This design was run with a modified .lib file in place of the original IHP SG13G2 PDK's. Gate delays, capacitances and power were changed (see the excerpt below), so these are not the results of the original IHP SG13G2. The PDK's .lef, .gds and wire RC files are unchanged.

[config.mk]
export PLATFORM = ihp-sg13g2
export DESIGN_NAME = m_bart_uart_tx_flat
export DESIGN_NICKNAME = d
export VERILOG_FILES = /design/src/rtl/m_bart_uart_tx_if.sv /design/src/rtl/m_bart_uart_tx.sv /design/src/flat_wrapper.sv
export SDC_FILE = /design/constraint.sdc
export NUM_CORES = 1
export LEC_CHECK = 0
export BUFFER_PORTS_ARGS = -buffer_cell sg13g2_buf_2
export CORE_UTILIZATION = 30
export DETAILED_ROUTE_END_ITERATION = 16
export HOLD_SLACK_MARGIN = 0.1
export LIB_FILES = /design/modified/sg13g2_stdcell_typ_1p20V_25C.lib
export MAX_ROUTING_LAYER = Metal4
export PLACE_DENSITY_LB_ADDON = 0.15
export SLEW_MARGIN = 30
export SYNTH_ARGS = -nofsm -noshare
export SYNTH_HDL_FRONTEND = slang
export SYNTH_SLANG_ARGS = --single-unit
[constraint.sdc]
create_clock -name MasterClock -period 5.5 [get_ports MasterClock]
set_input_delay 0.55 -clock MasterClock [delete_from_list [all_inputs] [get_ports MasterClock]]
set_output_delay 0.55 -clock MasterClock [all_outputs]
set_load 0.005 [all_outputs]
[src/rtl/m_bart_uart_tx_if.sv]
// rtl/m_bart_uart_tx_if.sv - host-side register/serial bundle for the BART transmitter
interface m_bart_uart_tx_if #(
  parameter int DIV_WIDTH = 12
);
  logic [DIV_WIDTH-1:0] DIVISOR;
  logic                 PAREN;
  logic                 PARODD;
  logic                 WR;
  logic [7:0]           DIN;
  logic                 CLROVR;
  logic                 TXD;
  logic                 THRE;
  logic                 TXBUSY;
  logic                 OVR;

  // Host register logic drives configuration and writes, observes status
  modport master (
    output DIVISOR, PAREN, PARODD, WR, DIN, CLROVR,
    input  TXD, THRE, TXBUSY, OVR
  );

  // Transmitter consumes configuration and writes, drives line and status
  modport slave (
    input  DIVISOR, PAREN, PARODD, WR, DIN, CLROVR,
    output TXD, THRE, TXBUSY, OVR
  );
endinterface

[src/rtl/m_bart_uart_tx.sv]
// rtl/m_bart_uart_tx.sv - BART serial transmitter with holding register and optional parity
module m_bart_uart_tx #(
  parameter int DIV_WIDTH = 12
) (
  input  logic             MasterClock,
  input  logic             RESETL,
  m_bart_uart_tx_if.slave  bus
);

  typedef enum logic [2:0] {
    IDLE   = 3'd0,
    START  = 3'd1,
    DATA   = 3'd2,
    PARITY = 3'd3,
    STOP   = 3'd4
  } state_t;

  state_t               state_q, state_d;
  logic [DIV_WIDTH-1:0] cnt_q, cnt_d;
  logic [DIV_WIDTH-1:0] div_q, div_d;
  logic [2:0]           bit_q, bit_d;
  logic [7:0]           shift_q, shift_d;
  logic [7:0]           hold_q, hold_d;
  logic                 thre_q, thre_d;
  logic                 ovr_q, ovr_d;
  logic                 txd_q, txd_d;
  logic                 busy_q, busy_d;
  logic                 paren_q, paren_d;
  logic                 par_q, par_d;
  logic                 load;
  logic                 bit_end;

  // A bit period ends on the edge where the counter reaches the divisor latched for this frame
  assign bit_end = (cnt_q == div_q);

  // State and datapath registers; reset forces the line idle and discards everything
  always_ff @(posedge MasterClock or negedge RESETL) begin
    if (!RESETL) begin
      state_q <= IDLE;
      cnt_q   <= '0;
      div_q   <= '0;
      bit_q   <= '0;
      shift_q <= '0;
      hold_q  <= '0;
      thre_q  <= 1'b1;
      ovr_q   <= 1'b0;
      txd_q   <= 1'b1;
      busy_q  <= 1'b0;
      paren_q <= 1'b0;
      par_q   <= 1'b0;
    end else begin
      state_q <= state_d;
      cnt_q   <= cnt_d;
      div_q   <= div_d;
      bit_q   <= bit_d;
      shift_q <= shift_d;
      hold_q  <= hold_d;
      thre_q  <= thre_d;
      ovr_q   <= ovr_d;
      txd_q   <= txd_d;
      busy_q  <= busy_d;
      paren_q <= paren_d;
      par_q   <= par_d;
    end
  end

  // Next-state: host writes, frame sequencing, and holding-to-shifter transfer
  always_comb begin
    state_d = state_q;
    cnt_d   = cnt_q;
    div_d   = div_q;
    bit_d   = bit_q;
    shift_d = shift_q;
    hold_d  = hold_q;
    thre_d  = thre_q;
    ovr_d   = ovr_q;
    txd_d   = txd_q;
    paren_d = paren_q;
    par_d   = par_q;
    load    = 1'b0;

    // Clear first so a rejected write in the same cycle leaves OVR set
    if (bus.CLROVR) begin
      ovr_d = 1'b0;
    end
    // THRE is still 0 on a transfer edge, so a colliding write is rejected
    if (bus.WR) begin
      if (thre_q) begin
        hold_d = bus.DIN;
        thre_d = 1'b0;
      end else begin
        ovr_d = 1'b1;
      end
    end

    case (state_q)
      IDLE: begin
        txd_d = 1'b1;
        cnt_d = '0;
        if (!thre_q) begin
          load = 1'b1;
        end
      end
      START: begin
        if (bit_end) begin
          state_d = DATA;
          cnt_d   = '0;
          bit_d   = 3'd0;
          txd_d   = shift_q[0];
        end else begin
          cnt_d = cnt_q + 1'b1;
        end
      end
      DATA: begin
        if (bit_end) begin
          cnt_d = '0;
          if (bit_q == 3'd7) begin
            if (paren_q) begin
              state_d = PARITY;
              txd_d   = par_q;
            end else begin
              state_d = STOP;
              txd_d   = 1'b1;
            end
          end else begin
            bit_d   = bit_q + 3'd1;
            shift_d = {1'b0, shift_q[7:1]};
            txd_d   = shift_q[1];
          end
        end else begin
          cnt_d = cnt_q + 1'b1;
        end
      end
      PARITY: begin
        if (bit_end) begin
          state_d = STOP;
          cnt_d   = '0;
          txd_d   = 1'b1;
        end else begin
          cnt_d = cnt_q + 1'b1;
        end
      end
      STOP: begin
        if (bit_end) begin
          cnt_d = '0;
          if (!thre_q) begin
            load = 1'b1;
          end else begin
            state_d = IDLE;
            txd_d   = 1'b1;
          end
        end else begin
          cnt_d = cnt_q + 1'b1;
        end
      end
      default: begin
        state_d = IDLE;
        txd_d   = 1'b1;
        cnt_d   = '0;
      end
    endcase

    // Frame start: move the byte out of holding and freeze the line configuration
    if (load) begin
      state_d = START;
      cnt_d   = '0;
      shift_d = hold_q;
      thre_d  = 1'b1;
      div_d   = bus.DIVISOR;
      paren_d = bus.PAREN;
      par_d   = (^hold_q) ^ bus.PARODD;
      txd_d   = 1'b0;
    end

    busy_d = (state_d != IDLE);
  end

  assign bus.TXD    = txd_q;
  assign bus.THRE   = thre_q;
  assign bus.TXBUSY = busy_q;
  assign bus.OVR    = ovr_q;

endmodule
[src/flat_wrapper.sv]
// flat-port wrapper written by rule: the top's interface ports become plain ports
module m_bart_uart_tx_flat 
#(
  parameter int DIV_WIDTH = 12
)
  (MasterClock, RESETL, bus_DIVISOR, bus_PAREN, bus_PARODD, bus_WR, bus_DIN, bus_CLROVR, bus_TXD, bus_THRE, bus_TXBUSY, bus_OVR);
  m_bart_uart_tx_if #(.DIV_WIDTH(DIV_WIDTH)) bus_i ();
  input  logic MasterClock;
  input  logic RESETL;
  input wire logic [$bits(bus_i.DIVISOR)-1:0] bus_DIVISOR;
  input wire logic [$bits(bus_i.PAREN)-1:0] bus_PAREN;
  input wire logic [$bits(bus_i.PARODD)-1:0] bus_PARODD;
  input wire logic [$bits(bus_i.WR)-1:0] bus_WR;
  input wire logic [$bits(bus_i.DIN)-1:0] bus_DIN;
  input wire logic [$bits(bus_i.CLROVR)-1:0] bus_CLROVR;
  output wire logic [$bits(bus_i.TXD)-1:0] bus_TXD;
  output wire logic [$bits(bus_i.THRE)-1:0] bus_THRE;
  output wire logic [$bits(bus_i.TXBUSY)-1:0] bus_TXBUSY;
  output wire logic [$bits(bus_i.OVR)-1:0] bus_OVR;
  assign bus_i.DIVISOR = bus_DIVISOR;
  assign bus_i.PAREN = bus_PAREN;
  assign bus_i.PARODD = bus_PARODD;
  assign bus_i.WR = bus_WR;
  assign bus_i.DIN = bus_DIN;
  assign bus_i.CLROVR = bus_CLROVR;
  assign bus_TXD = bus_i.TXD;
  assign bus_THRE = bus_i.THRE;
  assign bus_TXBUSY = bus_i.TXBUSY;
  assign bus_OVR = bus_i.OVR;
  m_bart_uart_tx #(.DIV_WIDTH(DIV_WIDTH)) u_core (.MasterClock(MasterClock), .RESETL(RESETL), .bus(bus_i));
endmodule
[ihp-sg13g2_excerpts/config.mk]
# From ihp-sg13g2/config.mk (excerpt)
# The design's config.mk overrides what is set with ?=.
export DONT_USE_CELLS += \
sg13g2_lgcp_1 \
sg13g2_sighold \
sg13g2_slgcp_1 \
sg13g2_dfrbp_2
export IO_PLACER_V ?= Metal2
export IO_PLACER_H ?= Metal3
export MIN_ROUTING_LAYER    ?= Metal2
export MAX_ROUTING_LAYER    ?= Metal5
[ihp-sg13g2_excerpts/tech.lef]
# From ihp-sg13g2/lef/sg13g2_tech.lef (excerpt)
LAYER Metal1
  TYPE ROUTING ;
  DIRECTION HORIZONTAL ;
  PITCH 0.42 ;
  WIDTH 0.16 ;
END Metal1
LAYER Metal2
  TYPE ROUTING ;
  DIRECTION VERTICAL ;
  PITCH 0.48 ;
  WIDTH 0.20 ;
END Metal2
LAYER Metal3
  TYPE ROUTING ;
  DIRECTION HORIZONTAL ;
  PITCH 0.42 ;
  WIDTH 0.20 ;
END Metal3
LAYER Metal4
  TYPE ROUTING ;
  DIRECTION VERTICAL ;
  PITCH 0.48 ;
  WIDTH 0.20 ;
END Metal4
LAYER Metal5
  TYPE ROUTING ;
  DIRECTION HORIZONTAL ;
  PITCH 0.42 ;
  WIDTH 0.20 ;
END Metal5
# From ihp-sg13g2/lef/sg13g2_stdcell.lef (excerpt)
SITE CoreSite
  CLASS CORE ;
  SIZE 0.48 BY 3.78 ;
END CoreSite
[ihp-sg13g2_excerpts/setRC.tcl]
# From ihp-sg13g2/setRC.tcl (excerpt)
# kohm/um and pF/um, for estimates until the routed wires are extracted.
set_layer_rc -layer Metal2 -resistance 2.53519E-03 -capacitance 1.69121E-04
set_layer_rc -layer Metal3 -resistance 1.54329E-03 -capacitance 1.82832E-04
set_layer_rc -layer Metal4 -resistance 6.31424E-04 -capacitance 1.66454E-04
set_layer_rc -layer Metal5 -resistance 6.84051E-04 -capacitance 8.57431E-05
set_wire_rc -signal -resistance 2.07259E-03 -capacitance 1.73072E-04
set_wire_rc -clock -resistance 2.48603E-03 -capacitance 1.44812E-04
[ihp-sg13g2_excerpts/modified/cells.lib]
/* Modified .lib (not the original IHP SG13G2 values) */
/* Excerpt of the modified library that the flow read. It holds, for a selection of cell families,
   the type with the most instances after synthesis of the first run. It also covers part of the
   worst setup path after synthesis of the first run. Delay tables are given for some arcs of that
   path, cut to the rows and columns near its slews and loads. Where several tables fit an arc's
   edges, the slowest sets its delay; tables that set no delay on this path are left out. Further
   tables are examples, with their first few index points only. Other cells, attributes and tables
   are omitted. */
/* /design/modified/sg13g2_stdcell_typ_1p20V_25C.lib (modified) */
library (sg13g2_stdcell_typ_1p20V_25C) {
  delay_model : table_lookup;
  capacitive_load_unit (1,pf);
  leakage_power_unit : "1pW";
  time_unit : "1ns";
  voltage_unit : "1V";
  nom_voltage : 1.2;
  power_lut_template (POWER_7x7ds1) {
    variable_1 : input_transition_time;
    variable_2 : total_output_net_capacitance;
  }
  lu_table_template (TIMING_DELAY_7x7ds1) {
    variable_1 : input_net_transition;
    variable_2 : total_output_net_capacitance;
  }
  power_lut_template (passive_POWER_7x1ds1) {
    variable_1 : input_transition_time;
  }
  cell (sg13g2_a21oi_1) {
    area : 9.072;
    cell_leakage_power : 186.598;
    pin (Y) {
      direction : "output";
      function : "!((A1*A2)+B1)";
      timing () {
        related_pin : "A2";
        timing_sense : negative_unate;
        timing_type : combinational;
        cell_rise (TIMING_DELAY_7x7ds1) {
          index_1 ("0.174, 0.3294");
          index_2 ("0.001, 0.0234");
          values ( \
            "0.113154, 0.279648", \
            "0.138267, 0.335109" \
          );
        }
      }
    }
    pin (A1) {
      direction : "input";
      capacitance : 0.00298378;
    }
    pin (A2) {
      direction : "input";
      capacitance : 0.003019;
    }
    pin (B1) {
      direction : "input";
      capacitance : 0.00284951;
    }
  }
  cell (sg13g2_and2_1) {
    area : 9.072;
    cell_leakage_power : 130.73;
    pin (X) {
      direction : "output";
      function : "(A*B)";
      timing () {
        related_pin : "A";
        timing_sense : positive_unate;
        timing_type : combinational;
        cell_rise (TIMING_DELAY_7x7ds1) {
          index_1 ("0.0186, 0.0966, 0.174");
          index_2 ("0.001, 0.0234, 0.039");
          values ( \
            "0.0848608, 0.172905, 0.228845", \
            "0.126064, 0.215354, 0.271196", \
            "0.153102, 0.24345, 0.299581" \
          );
        }
      }
    }
    pin (A) {
      direction : "input";
      capacitance : 0.00294937;
    }
    pin (B) {
      direction : "input";
      capacitance : 0.0029419;
    }
  }
  cell (sg13g2_buf_2) {
    area : 9.072;
    cell_leakage_power : 239.639;
    pin (X) {
      direction : "output";
      function : "A";
      timing () {
        related_pin : "A";
        timing_sense : positive_unate;
        timing_type : combinational;
        cell_rise (TIMING_DELAY_7x7ds1) {
          index_1 ("0.0186, 0.0966, 0.174");
          index_2 ("0.0468, 0.078");
          values ( \
            "0.13756, 0.185264", \
            "0.179548, 0.2272", \
            "0.207568, 0.255292" \
          );
        }
      }
    }
    pin (A) {
      direction : "input";
      capacitance : 0.00254068;
    }
  }
  cell (sg13g2_dfrbpq_1) {
    area : 48.9888;
    cell_leakage_power : 852.562;
    pin (Q) {
      direction : "output";
      function : "IQ";
      timing () {
        related_pin : "CLK";
        timing_sense : non_unate;
        timing_type : rising_edge;
        cell_fall (TIMING_DELAY_7x7ds1) {
          index_1 ("0.0186, 0.0966");
          index_2 ("0.001, 0.0234, 0.039, 0.0648");
          values ( \
            "0.296227, 0.401507, 0.467964, 0.577649", \
            "0.368436, 0.473958, 0.540678, 0.650306" \
          );
        }
      }
    }
    pin (CLK) {
      direction : "input";
      capacitance : 0.00274198;
      internal_power () {
        rise_power (passive_POWER_7x1ds1) {
          index_1 ("0.0186, 0.0966");
          values ( \
            "0.00695948, 0.00671611" \
          );
        }
      }
    }
    pin (D) {
      direction : "input";
      capacitance : 0.00140542;
    }
    pin (RESET_B) {
      direction : "input";
      capacitance : 0.00503579;
    }
    ff (IQ,IQN) {
      clear : "RESET_B'";
      clocked_on : "CLK";
      next_state : "D";
    }
  }
  cell (sg13g2_inv_1) {
    area : 5.4432;
    cell_leakage_power : 57.9629;
    pin (Y) {
      direction : "output";
      function : "!(A)";
      timing () {
        related_pin : "A";
        timing_sense : negative_unate;
        timing_type : combinational;
        cell_rise (TIMING_DELAY_7x7ds1) {
          index_1 ("0.0186, 0.0966");
          index_2 ("0.001, 0.0234");
          values ( \
            "0.0277623, 0.114611", \
            "0.0537751, 0.171962" \
          );
        }
      }
    }
    pin (A) {
      direction : "input";
      capacitance : 0.00335492;
    }
  }
  cell (sg13g2_mux2_1) {
    area : 18.144;
    cell_leakage_power : 295.607;
    pin (X) {
      direction : "output";
      function : "(!S*A0)+(S*A1)";
      timing () {
        related_pin : "S";
        timing_sense : negative_unate;
        timing_type : combinational;
        when : "(A0 * !A1)";
        cell_fall (TIMING_DELAY_7x7ds1) {
          index_1 ("0.0966, 0.174");
          index_2 ("0.001, 0.0234, 0.039");
          values ( \
            "0.295826, 0.409355, 0.471703", \
            "0.332418, 0.445743, 0.508348" \
          );
        }
      }
      internal_power () {
        related_pin : "S";
        rise_power (POWER_7x7ds1) {
          index_1 ("0.0186, 0.0966, 0.174");
          index_2 ("0.001, 0.0234, 0.039");
          values ( \
            "0.00934907, 0.00974109, 0.00976942", \
            "0.00925499, 0.00962713, 0.00968728", \
            "0.00922286, 0.00952207, 0.00958552" \
          );
        }
      }
    }
    pin (A0) {
      direction : "input";
      capacitance : 0.00328105;
    }
    pin (A1) {
      direction : "input";
      capacitance : 0.00340384;
    }
    pin (S) {
      direction : "input";
      capacitance : 0.00595937;
    }
  }
  cell (sg13g2_nand2_1) {
    area : 7.2576;
    cell_leakage_power : 110.494;
    pin (Y) {
      direction : "output";
      function : "!(A*B)";
    }
    pin (A) {
      direction : "input";
      capacitance : 0.00424232;
    }
    pin (B) {
      direction : "input";
      capacitance : 0.00437784;
    }
  }
  cell (sg13g2_nand3_1) {
    area : 9.072;
    pin (Y) {
      direction : "output";
      function : "!(A*B*C)";
      timing () {
        related_pin : "B";
        timing_sense : negative_unate;
        timing_type : combinational;
        cell_fall (TIMING_DELAY_7x7ds1) {
          index_1 ("0.0966, 0.174, 0.3294, 0.6408");
          index_2 ("0.001, 0.0234");
          values ( \
            "0.127674, 0.359135", \
            "0.155263, 0.409924", \
            "0.192463, 0.496728", \
            "0.244008, 0.637059" \
          );
        }
      }
    }
    pin (A) {
      direction : "input";
      capacitance : 0.00423326;
    }
    pin (B) {
      direction : "input";
      capacitance : 0.00442395;
    }
    pin (C) {
      direction : "input";
      capacitance : 0.00437938;
    }
  }
  cell (sg13g2_nor2_1) {
    area : 7.2576;
    cell_leakage_power : 101.996;
    pin (Y) {
      direction : "output";
      function : "!(A+B)";
    }
    pin (A) {
      direction : "input";
      capacitance : 0.00322312;
    }
    pin (B) {
      direction : "input";
      capacitance : 0.0030942;
    }
  }
  cell (sg13g2_nor4_2) {
    area : 21.7728;
    pin (Y) {
      direction : "output";
      function : "!(A+B+C+D)";
      timing () {
        related_pin : "B";
        timing_sense : negative_unate;
        timing_type : combinational;
        cell_rise (TIMING_DELAY_7x7ds1) {
          index_1 ("0.0966, 0.174, 0.3294");
          index_2 ("0.001, 0.0468");
          values ( \
            "0.187116, 0.579229", \
            "0.210563, 0.609382", \
            "0.24287, 0.666558" \
          );
        }
      }
    }
    pin (A) {
      direction : "input";
      capacitance : 0.00610441;
    }
    pin (B) {
      direction : "input";
      capacitance : 0.00606019;
    }
    pin (C) {
      direction : "input";
      capacitance : 0.00601238;
    }
    pin (D) {
      direction : "input";
      capacitance : 0.00586601;
    }
  }
  cell (sg13g2_o21ai_1) {
    area : 9.072;
    cell_leakage_power : 151.968;
    pin (Y) {
      direction : "output";
      function : "!((A1+A2)*B1)";
      timing () {
        related_pin : "A1";
        timing_sense : negative_unate;
        timing_type : combinational;
        cell_rise (TIMING_DELAY_7x7ds1) {
          index_1 ("0.0186, 0.0966");
          index_2 ("0.001, 0.0234");
          values ( \
            "0.108283, 0.362276", \
            "0.154464, 0.414772" \
          );
        }
      }
    }
    pin (A1) {
      direction : "input";
      capacitance : 0.00370871;
    }
    pin (A2) {
      direction : "input";
      capacitance : 0.00367466;
    }
    pin (B1) {
      direction : "input";
      capacitance : 0.00353059;
    }
  }
  cell (sg13g2_or4_1) {
    area : 14.5152;
    cell_leakage_power : 217.191;
    pin (X) {
      direction : "output";
      function : "(A+B+C+D)";
      timing () {
        related_pin : "A";
        timing_sense : positive_unate;
        timing_type : combinational;
        cell_rise (TIMING_DELAY_7x7ds1) {
          index_1 ("0.0186, 0.0966");
          index_2 ("0.001, 0.0234, 0.039");
          values ( \
            "0.104027, 0.211274, 0.279319", \
            "0.17037, 0.277382, 0.34545" \
          );
        }
      }
    }
    pin (A) {
      direction : "input";
      capacitance : 0.00357123;
    }
    pin (B) {
      direction : "input";
      capacitance : 0.00344607;
    }
    pin (C) {
      direction : "input";
      capacitance : 0.00340086;
    }
    pin (D) {
      direction : "input";
      capacitance : 0.00328756;
    }
  }
  cell (sg13g2_xor2_1) {
    area : 14.5152;
    cell_leakage_power : 170.032;
    pin (X) {
      direction : "output";
      function : "(A^B)";
      timing () {
        related_pin : "A";
        timing_sense : positive_unate;
        timing_type : combinational;
        when : "!B";
        cell_fall (TIMING_DELAY_7x7ds1) {
          index_1 ("0.0966, 0.174, 0.3294");
          index_2 ("0.001, 0.0234, 0.039");
          values ( \
            "0.212179, 0.326015, 0.390789", \
            "0.247562, 0.364551, 0.429771", \
            "0.297557, 0.421124, 0.487272" \
          );
        }
      }
      internal_power () {
        related_pin : "B";
        rise_power (POWER_7x7ds1) {
          index_1 ("0.0186, 0.0966, 0.174");
          index_2 ("0.001, 0.0234, 0.039");
          values ( \
            "0.0066794, 0.00628583, 0.00608235", \
            "0.00602436, 0.00597218, 0.00584071", \
            "0.00587805, 0.00589796, 0.00580148" \
          );
        }
      }
    }
    pin (A) {
      direction : "input";
      capacitance : 0.00654961;
    }
    pin (B) {
      direction : "input";
      capacitance : 0.0058546;
    }
  }
}
# results with the modified .lib
Word level (Yosys, flattened, before mapping) --
Cells that the tools add are included.
Storage, ports and cells: output and inout bits 4, bits in latches 0, logic and storage cells 79, bits in writable memories 0, input bits 26, memories 0, register bits 52, ROM bits 0
Cells by class: divide/modulo/power cells 0, muxes and demuxes 37, bitwise gates (word level) 1, add/sub/neg operators 2, reduce and logical (&&, ||, !) cells 12, shifts and indexed selects 0, equality and inequality tests 15, multipliers 0, magnitude comparators 0
Operators with widths (count):
- $mux 12 | 3
- $mux 3 | 11
- $mux 8 | 4
- $mux 1 | 15
- $ne 3x1->1 const B | 5
- $pmux 3 s5 | 1
- $add 12x1->12 const B | 1
- $eq 12x12->1 | 1
- $reduce_bool 2->1 | 4
- $reduce_xor 8->1 | 1
- $eq 3x2->1 const B | 2
- $eq 3x3->1 const B | 2
- $ne 2x1->1 const B | 3
- $pmux 3 s2 | 1
- $reduce_and 5->1 | 1
- $pmux 1 s4 | 1
- $reduce_and 4->1 | 1
- $reduce_or 4->1 | 1
- $add 3x1->3 const B | 1
- $eq 3x1->1 const B | 1
- $logic_not 3->1 | 1
- $reduce_and 3->1 | 1
- $reduce_bool 3->1 | 1
- $ne 2x2->1 const B | 1
- 3 further kinds | 3

Longest topological paths before layout --
Gate-level depths: netlist of the first run.
depth in word-level cells 6, gate-level depth with buffers 9, gate-level depth less buffers 6

Least setup slack after synthesis of the first run --
Ideal clock, no wire load.
path type register to register, start point register u_core.cnt_q[8], end point register u_core.par_q, clock period less this slack 2382 ps, stages on the path, launching flop included 8, library setup time 251 ps, data arrival time 2131 ps, required time 5249 ps, path slack 3118 ps, buffers on the path 2, path through dfrbpq_1 > xor2_1 > nor4_2 > nand3_1 > a21oi_1 > buf_2 > buf_2 > mux2_1
On the way: word-level cells in the longest chain between the ends 3
RTL lines:
- start, declared | RTL line m_bart_uart_tx.sv:19 | logic [DIV_WIDTH-1:0] cnt_q, cnt_d;
- start signal, assigned | RTL line m_bart_uart_tx.sv:53 | cnt_q <= cnt_d;
- $eq 12x12->1 | RTL line m_bart_uart_tx.sv:34 | assign bit_end = (cnt_q == div_q);
- $mux 1 | RTL line m_bart_uart_tx.sv:144 | if (bit_end) begin
- $pmux 1 s2 | RTL line m_bart_uart_tx.sv:96 | case (state_q)
- end signal, assigned | RTL line m_bart_uart_tx.sv:63 | par_q <= par_d;
- end, declared | RTL line m_bart_uart_tx.sv:29 | logic par_q, par_d;
Every way passes these cells. A chain may end at the register's enable or synchronous reset.

Worst setup path in the final report of the first run --
start point register u_core.cnt_q[0], end point register u_core.div_q[10]
On the way: word-level cells in the longest chain between the ends 3
RTL lines:
- $eq 12x12->1 | RTL line m_bart_uart_tx.sv:34
- $mux 1 | RTL line m_bart_uart_tx.sv:144
- $pmux 1 s2 | RTL line m_bart_uart_tx.sv:96
- end signal, assigned | RTL line m_bart_uart_tx.sv:54 | div_q <= div_d;
- end, declared | RTL line m_bart_uart_tx.sv:20 | logic [DIV_WIDTH-1:0] div_q, div_d;
Every way passes these cells.

Use of the excerpt's cells after synthesis of the first run --
Cells by type:
- dfrbpq_1 | count 52, total area 2547.4 sq um
- mux2_1 | count 33, total area 598.8 sq um
- nor2_1 | count 23, total area 166.9 sq um
- xor2_1 | count 21, total area 304.8 sq um
- inv_1 | count 12, total area 65.3 sq um
- o21ai_1 | count 11, total area 99.8 sq um
- nand2_1 | count 10, total area 72.6 sq um
- a21oi_1 | count 8, total area 72.6 sq um
- nand3_1 | count 8, total area 72.6 sq um
- and2_1 | count 4, total area 36.3 sq um
- nor4_2 | count 3, total area 65.3 sq um
- buf_2 | count 3, total area 27.2 sq um
- or4_1 | count 1, total area 14.5 sq um
- types not in the excerpt (16) | count 35, total area 444.5 sq um
- total | count 224, total area 4588.6 sq um

Worst setup path after synthesis of the first run, arc by arc --
Ideal clock, no wire load.
Start of the path: path type register to register, clock arrival at the launching flip-flop 0.0000 ns
Arcs:
- dfrbpq_1 | pins CLK -> Q, transitions rise -> fall, input transition 0.0000 ns, fanout 5, load 0.0256 pF, cell delay 0.3935 ns
- xor2_1 | pins A -> X, transitions fall -> fall, input transition 0.1636 ns, fanout 1, load 0.0061 pF, cell delay 0.2692 ns
- nor4_2 | pins B -> Y, transitions fall -> rise, input transition 0.1443 ns, fanout 3, load 0.0122 pF, cell delay 0.2981 ns
- nand3_1 | pins B -> Y, transitions rise -> fall, input transition 0.2437 ns, fanout 4, load 0.0131 pF, cell delay 0.3214 ns
- a21oi_1 | pins A2 -> Y, transitions fall -> rise, input transition 0.2611 ns, fanout 1, load 0.0026 pF, cell delay 0.1402 ns
- buf_2 | pins A -> X, transitions rise -> rise, input transition 0.0848 ns, fanout 10, load 0.0506 pF, cell delay 0.1789 ns
- buf_2 | pins A -> X, transitions rise -> rise, input transition 0.1221 ns, fanout 10, load 0.0601 pF, cell delay 0.2092 ns
- mux2_1 | pins S -> X, transitions rise -> fall, input transition 0.1434 ns, fanout 1, load 0.0014 pF, cell delay 0.3201 ns
At the end point: data arrival time 2.1306 ns, required time 5.2485 ns, path slack 3.1179 ns

# results with the modified .lib
==> metrics.md, run 1 <==
| Metric | Value |
|---|---|
| Syn Area/Cell | 20.5 sq um |
| Mapped Nets | 250 |
| Global route hottest layer | Metal2 |
| Initial antenna violation count | 0 |
| Setup WS post-layout | roughly 2.5 ns |
| Family with the most delay on the worst path | simple AND/OR/NAND/NOR gates |
| Post-DP HPWL | 5410 microns |
| Setup TNS | 0 ns |
| LEAKAGE | 1180 nW |
| Metal4 Usage GRT | 0% |
| Period Utilization, post-route | 54.5% |
| Cts hold-fix bufs | 0 |
| Place WS | 2.45 ns |
| Main synth FF type | dfrbpq_1 |
| Share of cells above drive strength 1 | 17.0% |
| Endpoint class of the critical path | flip-flop |
| RSZ-0062 raised after global routing | no |
| Largest net degree at the start of global routing | 9 |
| Die X | roughly 160 microns |
| Total CTS buffers | 9 |
| First-pass GRT wire length | about 11000 microns |
| IO Port Bufs | 29 |
| Startpoint types | flip-flop |
| Worst skew pair latency | 0.26 ns |
| Die span in y | 159 microns |
| Worst slew pin tran | 0.697 ns |
| Yosys warnings | 1 |
| Critical-path top delay cell | dfrbpq_1 |
| Placed insts | 258 |
| Count of final max-slew check failures | 0 |
| Non-filler cells, final | ~270 |
| Cell with the most instances after synthesis | dfrbpq_1 |
| Synth area leaders | dfrbpq_1 (56%), mux2_1 (13%), xor2_1 (6.6%) |
| FILL cells | 986 |
| CTS Sinks | 52 |
| Final clock skew | 0.00964 ns |
| Core area | 14900 sq um |
| HP Class | reg -> reg |
| Cells after synthesis | 224 |
| # IOs | 30 |
| CTS tree | done |
| Max clock buf depth | 2 |
| Synthesized area | 4590 sq um |
| Clock root buffer | buf_4 |
| Clock transition at path regs | 0.06 ns |
| Yosys top cell area share | 55.5% |
| DR vias/cell | 5.87 |
| PostCTS Resize Cnt | 0 |
| Number of global-route vias before repair | 1786 |
| Crit-path cells | xor2_1 > nor4_2 > nand3_1 > a21oi_1 > buf_1 > buf_1 > mux2_1 |
| CP max FO | 7 |
| Max incr delay on CP | 0.51 ns |
| Area Growth Syn to Fin | 9.06% |
| Die area | 25200 sq um |
| Final setup viols | 0 |
| Most frequent cells after synthesis | dfrbpq_1 (52), mux2_1 (33), nor2_1 (23) |
| ANT nets after route | 0 |
| Placer Congestion | roughly 0.61 |
| Crit Path Category | reg -> reg |
| CP Data Arrival Time | about 3 ns |
| Post-synth cell types | 29 |
| Crit path time final | 3.00 ns |
| PwrDens | 122 nW/um^2 |
| Reg area | 2550 sq um |
| Tap cells | 0 |
| DR vias | 1592 |
| H-tree levels | 3 |
| Status | completed |
| Post-synthesis sequential area ratio | 55.5% |
| Most frequent CP cell | buf_1 |
| Most area-hungry cell type in the Yosys netlist | dfrbpq_1 |
| Final Hold Fails | 0 |
| #FFs+latches synth | 52 |
| MaxCap Viol Count | 0 |
| Buf+Inv Stages, Crit Path | 2 |
| Gr ovfl total | 0 |
| Routing usage on Metal2 | 9.18% |
| First-pass detailed-route iteration total | 4 |
| Antenna cell count | 0 |
| Post-CTS setup buffers | 0 |
| Final wirelength | around 7000 microns |
| DRC | 0 |
| Initial DRC count | 63 |
| Metal3 usage | 7.10% |
| Total global-route track usage | 5.58% |
| VDD IR max | 0.701 mV |
| Initial Utilization | 30.8% |
| Nets | slightly below 300 |
| Multi-input logic area | 1870 sq um |
| CP required | 5.52 ns |
| Slew HR | between 70% and 80% |
| Peak Freq | 334 MHz |
| Pins over their fanout limit | 0 |
| Per-cell routed wire length | 25.9 microns |
| Standard-cell rows | 32 |
## power breakdown
group          internal (W)  switching [W]  total (W)
Sequential         0.000348      0.0000298   0.000378
Clock             0.0000792      0.0000794   0.000160
Combinational     0.0000408      0.0000325  0.0000734
Total              0.000468       0.000142   0.000611
## worst register-to-register path: stages, from the launching register on
cell and delay [ns]:
dfrbpq_1 0.51, xor2_1 0.26, nor4_2 0.37, nand3_1 0.44, a21oi_1 0.23, buf_1 0.28, buf_1 0.30, mux2_1 0.37
## kinds of logic (layout without fill, tap and decap cells)
family	Yosys count	count (layout)	synth area share (%)
and+or+nand+nor	67	67	13.5
DFF	52	52	55.5
muxes	33	33	13.0
xor gates and xnor gates	31	31	9.81
AOI/OAI and AO/OA	21	21	4.31
buffers and inverters	20	67	3.80
## worst paths after layout
check | start | to | slack [ns] | cells past startpoint
max | u_core.cnt_q[0]$_DFF_PN0_ | u_core.div_q[10]$_DFFE_PN0P_ | 2.50 | 7
min | u_core.bus.OVR$_DFF_PN0_ | u_core.bus.OVR$_DFF_PN0_ | 0.55 | 2
max reg2reg | u_core.cnt_q[0]$_DFF_PN0_ | u_core.div_q[10]$_DFFE_PN0P_ | 2.50 | 7
min reg2reg | u_core.bus.OVR$_DFF_PN0_ | u_core.bus.OVR$_DFF_PN0_ | 0.55 | 2
max in group asynchronous | RESETL | u_core.bus.TXD$_DFFE_PN1P_ | 4.02 | 4
min in group asynchronous | RESETL | u_core.paren_q$_DFFE_PN0P_ | 0.63 | 1
## state kept, by name, indices dropped and copies added (netlist names)
register,flops
u_core.state_q,3
u_core.shift_q,8
u_core.cnt_q,12
u_core.bus.TXD,1
u_core.bus.OVR,1
u_core.bus.THRE,1
u_core.bit_q,3
u_core.paren_q,1
u_core.bus.TXBUSY,1
u_core.par_q,1
u_core.hold_q,8
u_core.div_q,12
## stage by stage
| step | utilization [%] | hold slack, ns | cell area [sq um] | power (W) |
|---|---|---|---|---|
| after floorplan | - | 0.515 | 4590 | 0.000431 |
| after global placement | 32.4 | 0.528 | 4840 | 0.000458 |
| after detailed placement | 32.4 | 0.534 | 4840 | 0.000458 |
| after CTS | 33.5 | 0.542 | 5000 | 0.000619 |
| after global routing | 33.5 | 0.542 | 5000 | 0.000645 |
| final | 33.5 | 0.553 | 5000 | 0.000611 |
## cells in the final DEF, fill, tap and decap left out, types with 3 or more instances in the layout
| master | Yosys | final |
|---|---|---|
| dfrbpq_1 | 52 | 52 |
| mux2_1 | 33 | 33 |
| buf_2 | 3 | 33 |
| nor2_1 | 23 | 23 |
| xor2_1 | 21 | 21 |
| buf_1 | 3 | 13 |
| inv_1 | 12 | 12 |
| o21ai_1 | 11 | 11 |
| nand2_1 | 10 | 10 |
| xnor2_1 | 10 | 10 |
| buf_4 | 1 | 9 |
| a21oi_1 | 8 | 8 |
| nand3_1 | 8 | 8 |
| nor3_1 | 5 | 5 |
| and2_1 | 4 | 4 |
| nor4_2 | 3 | 3 |
| nand4_1 | 3 | 3 |
| nand2b_1 | 3 | 3 |
## routing by layer
| metal | wire, microns | up-vias | share of wire [%] |
|---|---|---|---|
| Metal2 | 3660 | 694 | 52 |
| Metal1 | - | 894 | - |
| Metal4 | 14 | 0 | 0.20 |
| Metal5 | 0 | - | 0 |
| Metal3 | 3340 | 4 | 48 |
## area by class of cell
type | count | share of cell area (%)
repair buffers | 42 | 7.14
clock buffers | 13 | 3.34
flip-flops and latches | 52 | 50.9
multi-input cells | 152 | 37.3
inverters | 12 | 1.31
Power figures use the tool's default switching activity.
==> run 2: changes to the inputs <==
Settings changed: ABC_AREA set to 1.
Clock period 5.5 ns to 2.45 ns, I/O delays scaled along.
# results with the modified .lib
==> metrics.md, run 2 <==
| Metric | Value |
|---|---|
| Initial antenna violation count | 0 (unchanged) |
| Placer Congestion | 0.575 (-6.2%) |
| Yosys top cell area share | 54.9% (-0.60 points) |
| Simple-Gate Fraction of Synth Area | 20.6% (+7.1 points) |
| Final Hold Fails | 0 (unchanged) |
| Most frequent cells after synthesis | dfrbpq_1 (52), inv_1 (52), nor2_1 (52) |
| FILL cells | 1009 (+2.3%) |
| P_sw | 0.000670 W (+370%) |
| Seq pwr share | 53.0% (-8.9 points) |
| Endpoint class of the critical path | flip-flop |
| Slew HR | 83.7% (+12 points) |
| Worst skew pair latency | 0.26 ns (about the same) |
| VDD IR max | 2.42 mV (+250%) |
| Gr ovfl total | 0 (unchanged) |
| First-pass GRT wire length | 12900 microns (+13%) |
| Max clock buf depth | 2 (unchanged) |
| Tot Pwr | 0.00213 W (+250%) |
| Gate power share | 29.7% (+18 points) |
| Total CTS buffers | 9 (unchanged) |
| Cells after synthesis | 300 (+34%) |
| Share of cells above drive strength 1 | 16.5% (-0.49 points) |
| PwrDens | 401 nW/um^2 (+230%) |
| ANT nets after route | 0 (unchanged) |
| HP Class | in -> reg |
| MaxCap Viol Count | 0 (unchanged) |
| Standard-cell rows | 32 (unchanged) |
| Period Utilization, post-route | 92.2% (+38 points) |
| Peak Freq | 443 MHz (+33%) |
| DRC | 0 (unchanged) |
| Per-cell routed wire length | 21.5 microns (-17%) |
| Crit path time final | 2.26 ns (-0.737 ns) |
| Most frequent cells in the layout | inv_1 (52), nor2_1 (52), dfrbpq_1 (50) |
| Buf+Inv Stages, Crit Path | 4 (+2) |
| Worst slew pin tran | 0.408 ns (-0.289 ns) |
| Initial DRC count | 70 (+11%) |
| Post-DP HPWL | 6150 microns (+14%) |
| Compound-Gate Fraction of Synth Area | 10.0% (+5.7 points) |
| Mux cell area share after synthesis | 0.782% (-12 points) |
| Final setup viols | 0 (unchanged) |
| CP Data Arrival Time | 2.27 ns (-0.74 ns) |
| Placed insts | 350 (+36%) |
| Most frequent CP cell | nand2_1 |
| Final core occ | 35.5% (+1.9 points) |
| Die area | 25400 sq um (+0.86%) |
| Pins over their fanout limit | 0 (unchanged) |
| # IOs | 30 (unchanged) |
| Largest regs | u_core.cnt_q (12), u_core.div_q (12) |
| IO Port Bufs | 29 (unchanged) |
| Multi-input logic area | 1750 sq um (-6.0%) |
| Largest net degree at the start of global routing | 9 (unchanged) |
| Clk network pwr share | 17.3% (-8.8 points) |
| Initial Utilization | 31.0% (+0.22 points) |
| Reg2Reg Setup Slack | 0.19 ns (-2.31 ns) |
| H-tree levels | 3 (unchanged) |
| Xor-xnor portion of the synthesized cell area | 6.26% (-3.5 points) |
| Nets | 394 (+34%) |
| Switching part of the total | 31.4% (+8.2 points) |
| CTS tree | done |
| Main synth FF type | dfrbpq_1 |
| Antenna cell count | 0 (unchanged) |
| Number of global-route vias before repair | 2172 (+22%) |
| DR vias/cell | 5.45 (-7.2%) |
| Core area | 15000 sq um (+0.39%) |
| Count of final max-slew check failures | 0 (unchanged) |
| Crit Path Category | reg -> reg |
| Cts hold-fix bufs | 0 (unchanged) |
| CP max FO | 7 (unchanged) |
| #FFs+latches synth | 52 (unchanged) |
| Largest family of logic cells by synthesized area | simple AND/OR/NAND/NOR gates |
| LEAKAGE | 1140 nW (-3.5%) |
| Startpoint types | flip-flop |
| Synth area leaders | dfrbpq_1 (55%), nor2_1 (8.1%), inv_1 (6.1%) |
| CP required | 2.47 ns (-3.05 ns) |
| Clock root buffer | buf_4 |
| Area Growth Syn to Fin | 14.5% |
| Critical-path top delay cell | dfrbpq_1 |
| Final clock skew | 0.00478 ns (-0.00485 ns) |
| Tap cells | 0 (unchanged) |
| Post-synth cell types | 21 (-28%) |
| Die X | 159 microns (+0.43%) |
| RSZ-0062 raised after global routing | yes |
| Max incr delay on CP | 0.45 ns (-0.06 ns) |
| Reg area | 2550 sq um (+0.14%) |
| DR vias | 2018 (+27%) |
| Total global-route track usage | 6.26% (+0.68 points) |
| Yosys warnings | 1 (unchanged) |
| Syn Area/Cell | 15.5 sq um (-25%) |
| Post-synthesis sequential area ratio | 54.9% (-0.60 points) |
| Die span in y | 159 microns (+0.43%) |
| First-pass detailed-route iteration total | 4 (unchanged) |
| Clock transition at path regs | 0.06 ns (about the same) |
| Crit-path cells | xor2_1 > buf_2 > nor3_1 > nand2_1 > nor2_2 > buf_8 > nand2_2 > inv_4 > buf_1 > nand2_1 > a22oi_1 |
| Synthesized area | 4640 sq um (+1.1%) |
| Family with the most delay on the worst path | simple AND/OR/NAND/NOR gates |
| Cell Int Power | 0.00146 W (+210%) |
| Most area-hungry cell type in the Yosys netlist | dfrbpq_1 |
| Status | completed |
| CTS Sinks | 52 (unchanged) |
| WHS | 0.198 ns (-0.355 ns) |
| Mapped Nets | 326 (+30%) |
| Non-filler cells, final | 370 (+37%) |
| Final wirelength | 7970 microns (+13%) |
## run 2: cell types whose count changed in the layout (fill, tap and decap cells not counted), moves of 6 or more
cell     before  now
nand2_1      10   28
mux2_1       33    2
xor2_1       21    9
nor3_1        5   17
a21oi_1       8   29
buf_2        33   39
a22oi_1       1   11
nor2_1       23   52
buf_1        13   28
inv_1        12   52
nand3_1       8    2
## run 2: worst min-delay path, cell delays in order
cell and delay, ns:
buf_2 0.06, inv_1 0.04, a21oi_1 0.06
## run 2: per-stage QoR
step | setup WS [ns] | instance area, sq um | TNS, ns
floorplan | 0.381 | 4640 | 0
global placement | 0.130 | 5060 | 0
detailed placement | 0.115 | 5060 | 0
CTS | 0.0635 | 5230 | 0
global route | -0.0298 | 5310 | -0.0298
finish | 0.192 | 5310 | 0
## run 2: logic make-up after synthesis
logic type             after synthesis
AO/OA/AOI/OAI                       49
XOR/XNOR                            20
buffers and inverters               60
flip-flops                          52
multiplexers                         2
AND/OR/NAND/NOR                    117
## run 2: power groups by stage
stage / Combinational [W] / Clock, W / Sequential, W
after floorplan: 0.000470 / 0 / 0.00110
final: 0.000634 / 0.000369 / 0.00113
after global placement: 0.000599 / 0 / 0.00114
after CTS: 0.000608 / 0.000385 / 0.00113
after detailed placement: 0.000604 / 0 / 0.00114
after global routing: 0.000725 / 0.000415 / 0.00116
## run 2: path summary, 6_finish.rpt
kind | from | to | cells past startpoint
max reg2reg | u_core.cnt_q[10]$_DFF_PN0_ | u_core.shift_q[3]$_DFFE_PN0P_ | 11
min reg2reg | u_core.bus.TXD$_DFFE_PN1P_ | u_core.bus.TXD$_DFFE_PN1P_ | 2
min | bus_DIVISOR[8] | u_core.div_q[8]$_DFFE_PN0P_ | 3
max in group asynchronous | RESETL | u_core.state_q[2]$_DFF_PN0_ | 3
min in group asynchronous | RESETL | u_core.shift_q[2]$_DFFE_PN0P_ | 2
max | u_core.cnt_q[10]$_DFF_PN0_ | u_core.shift_q[3]$_DFFE_PN0P_ | 11
## run 2: what timing repair did
item | in CTS | in global routing
endpoints found under the setup margin | 0 | 31
setup buffers | 0 | 7
resized for setup | 0 | 6
endpoints found under the hold margin | 0 | 0
## run 2: cell type report
| class | instances | share of cell area [%] |
|---|---|---|
| Sequential cell | 52 | 48.0 |
| Multi-Input combinational cell | 188 | 33.0 |
| Timing Repair Buffer | 64 | 10.2 |
| Inverter | 53 | 5.53 |
| Clock buffer | 13 | 3.14 |
## run 2: per-layer routing
| layer | wire (microns) | part of all wire, % | track usage (%) | up-vias |
|---|---|---|---|---|
| Metal1 | - | - | - | 1127 |
| Metal2 | 4240 | 53 | 11.2 | 881 |
| Metal3 | 3690 | 46 | 7.25 | 10 |
| Metal4 | 39 | 0.49 | 0 | 0 |
| Metal5 | 0 | 0 | - | - |
==> run 3: changes to the inputs <==
Settings changed: CTS_CLUSTER_SIZE set to 7, MAX_ROUTING_LAYER Metal4 to not set.
# results with the modified .lib
==> metrics.md, run 3 (synthesis results as in run 2) <==
| Metric | Value |
|---|---|
| Worst skew pair latency | 0.26 ns (about the same) |
| Tot Pwr | 0.00213 W (about the same) |
| Critical-path top delay cell | dfrbpq_1 |
| Cts hold-fix bufs | 0 (unchanged) |
| PwrDens | 402 nW/um^2 (about the same) |
| Wl on Metal2 | 4230 microns (-0.24%) |
| DR vias | 2018 (unchanged) |
| First-pass GRT wire length | 13000 microns (about the same) |
| Final Hold Fails | 0 (unchanged) |
| Standard-cell rows | 32 (unchanged) |
| CTS Sinks | 52 (unchanged) |
| Most frequent CP cell | nand2_1 |
| HP Class | in -> reg |
| Placed insts | 350 (unchanged) |
| Area Growth Syn to Fin | 14.5% (unchanged) |
| Crit path time final | 2.26 ns (+0.00348 ns) |
| Area post-placement | 5060 sq um (unchanged) |
| Placer Congestion | 0.467 (-19%) |
| Initial Utilization | 31.0% (unchanged) |
| Worst slew pin tran | 0.407 ns (-0.00102 ns) |
| Clock root buffer | buf_4 |
| MaxCap Viol Count | 0 (unchanged) |
| FILL cells | 1009 (unchanged) |
| LEAKAGE | 1140 nW (unchanged) |
| Final wirelength | 7960 microns (-0.13%) |
| Crit-path cells | xor2_1 > buf_2 > nor3_1 > nand2_1 > nor2_2 > buf_8 > nand2_2 > inv_4 > buf_1 > nand2_1 > a22oi_1 |
| Die area | 25400 sq um (unchanged) |
| Peak Freq | 442 MHz (-0.15%) |
| Count of final max-slew check failures | 0 (unchanged) |
| CP max FO | 7 (unchanged) |
| Gr ovfl total | 0 (unchanged) |
| Antenna cell count | 0 (unchanged) |
| Tap cells | 0 (unchanged) |
| Number of global-route vias before repair | 2157 (-0.69%) |
| Total CTS buffers | 9 (unchanged) |
| First-pass detailed-route iteration total | 4 (unchanged) |
| Nets | 394 (unchanged) |
| CTS tree | done |
| Core area | 15000 sq um (unchanged) |
| Final clock skew | 0.00478 ns (-0.00000810 ns) |
| Max incr delay on CP | 0.45 ns (about the same) |
| Metal3 wire len | 3670 microns (-0.41%) |
| Max clock buf depth | 2 (unchanged) |
| Initial DRC count | 77 (+10%) |
| Post-DP HPWL | 6150 microns (unchanged) |
| Share of cells above drive strength 1 | 16.5% (unchanged) |
| Non-filler cells, final | 370 (unchanged) |
| WHS | 0.199 ns (+0.000991 ns) |
| Per-cell routed wire length | 21.5 microns (-0.13%) |
| Clock transition at path regs | 0.06 ns (about the same) |
| ANT nets after route | 0 (unchanged) |
| Slew HR | 83.8% (about the same) |
| DRC | 0 (unchanged) |
| # IOs | 30 (unchanged) |
| RSZ-0062 raised after global routing | yes |
| Total global-route track usage | 4.51% (-1.8 points) |
| DR vias/cell | 5.45 (unchanged) |
| Largest net degree at the start of global routing | 9 (unchanged) |
| Status | completed |
| H-tree levels | 3 (unchanged) |
| Startpoint types | flip-flop |
| Endpoint class of the critical path | flip-flop |
| IO Port Bufs | 29 (unchanged) |
| CP Data Arrival Time | 2.28 ns (about the same) |
| Pins over their fanout limit | 0 (unchanged) |
| Initial antenna violation count | 0 (unchanged) |
| Final instance area | 5310 sq um (unchanged) |
| CP required | 2.46 ns (about the same) |
| Period Utilization, post-route | 92.3% (+0.14 points) |
| Crit Path Category | reg -> reg |
| Die span in y | 159 microns (unchanged) |
| VDD IR max | 2.40 mV (-0.77%) |
| Most frequent cells in the layout | inv_1 (52), nor2_1 (52), dfrbpq_1 (50) |
| Final core occ | 35.5% (unchanged) |
| Final setup viols | 0 (unchanged) |
| Die X | 159 microns (unchanged) |
| Metal4 routed WL | 55 microns (+41%) |
| Largest regs | u_core.cnt_q (12), u_core.div_q (12) |
run 3: cell counts in the layout (fill, tap and decap cells not counted):
No cell type changed its count.
run 3: where the power goes:
| group | total, W | internal [W] | switching [W] |
|---|---|---|---|
| combinational | 0.000636 | 0.000302 | 0.000334 |
| sequential | 0.00113 | 0.000981 | 0.000148 |
| clock | 0.000369 | 0.000178 | 0.000190 |
| total | 0.00213 | 0.00146 | 0.000672 |
run 3: final timing paths:
| check | from | end | slack, ns | cells past startpoint |
|---|---|---|---|---|
| setup / recovery | u_core.cnt_q[10]$_DFF_PN0_ | u_core.shift_q[3]$_DFFE_PN0P_ | 0.19 | 11 |
| hold / removal | bus_DIVISOR[3] | u_core.div_q[3]$_DFFE_PN0P_ | 0.20 | 3 |
| setup reg to reg | u_core.cnt_q[10]$_DFF_PN0_ | u_core.shift_q[3]$_DFFE_PN0P_ | 0.19 | 11 |
| hold reg to reg | u_core.bus.TXD$_DFFE_PN1P_ | u_core.bus.TXD$_DFFE_PN1P_ | 0.54 | 2 |
| max in group asynchronous | RESETL | u_core.state_q[2]$_DFF_PN0_ | 1.48 | 3 |
| min in group asynchronous | RESETL | u_core.shift_q[2]$_DFFE_PN0P_ | 0.51 | 2 |
run 3: final cells by class:
| type | count | area, sq um | area share [%] |
|---|---|---|---|
| sequential | 52 | 2550 | 48.0 |
| clock buffer | 13 | 167 | 3.14 |
| inverter | 53 | 294 | 5.53 |
| multi-input combinational | 188 | 1750 | 33.0 |
| timing repair buffer | 64 | 544 | 10.2 |
run 3: metrics by stage:
stage | setup WS [ns] | TNS, ns
final | 0.188 | 0
after global routing | -0.0274 | -0.0274
after CTS | 0.0635 | 0
after detailed placement | 0.115 | 0
after global placement | 0.130 | 0
after floorplan | 0.381 | 0
run 3: metal layers:
metal / share of wire (%) / global-route usage (%) / vias up
Metal5: 0 / 0 / -
Metal4: 0.69 / 0 / 0
Metal3: 46 / 7.19 / 10
Metal2: 53 / 11.3 / 879
Metal1: - / - / 1129
run 3: worst max-delay path: cells and delay by family (launching register included):
kind / cells / cell delay [ns]
xor gates and xnor gates: 1 / 0.25
buffers and inverters: 4 / 0.51
and+or+nand+nor: 5 / 0.71
DFF: 1 / 0.45
AOI/OAI and AO/OA: 1 / 0.09
run 3: timing repair:
item,CTS,global route
setup buffers,0,7
resized for setup,0,6
endpoints found under the setup margin,0,31
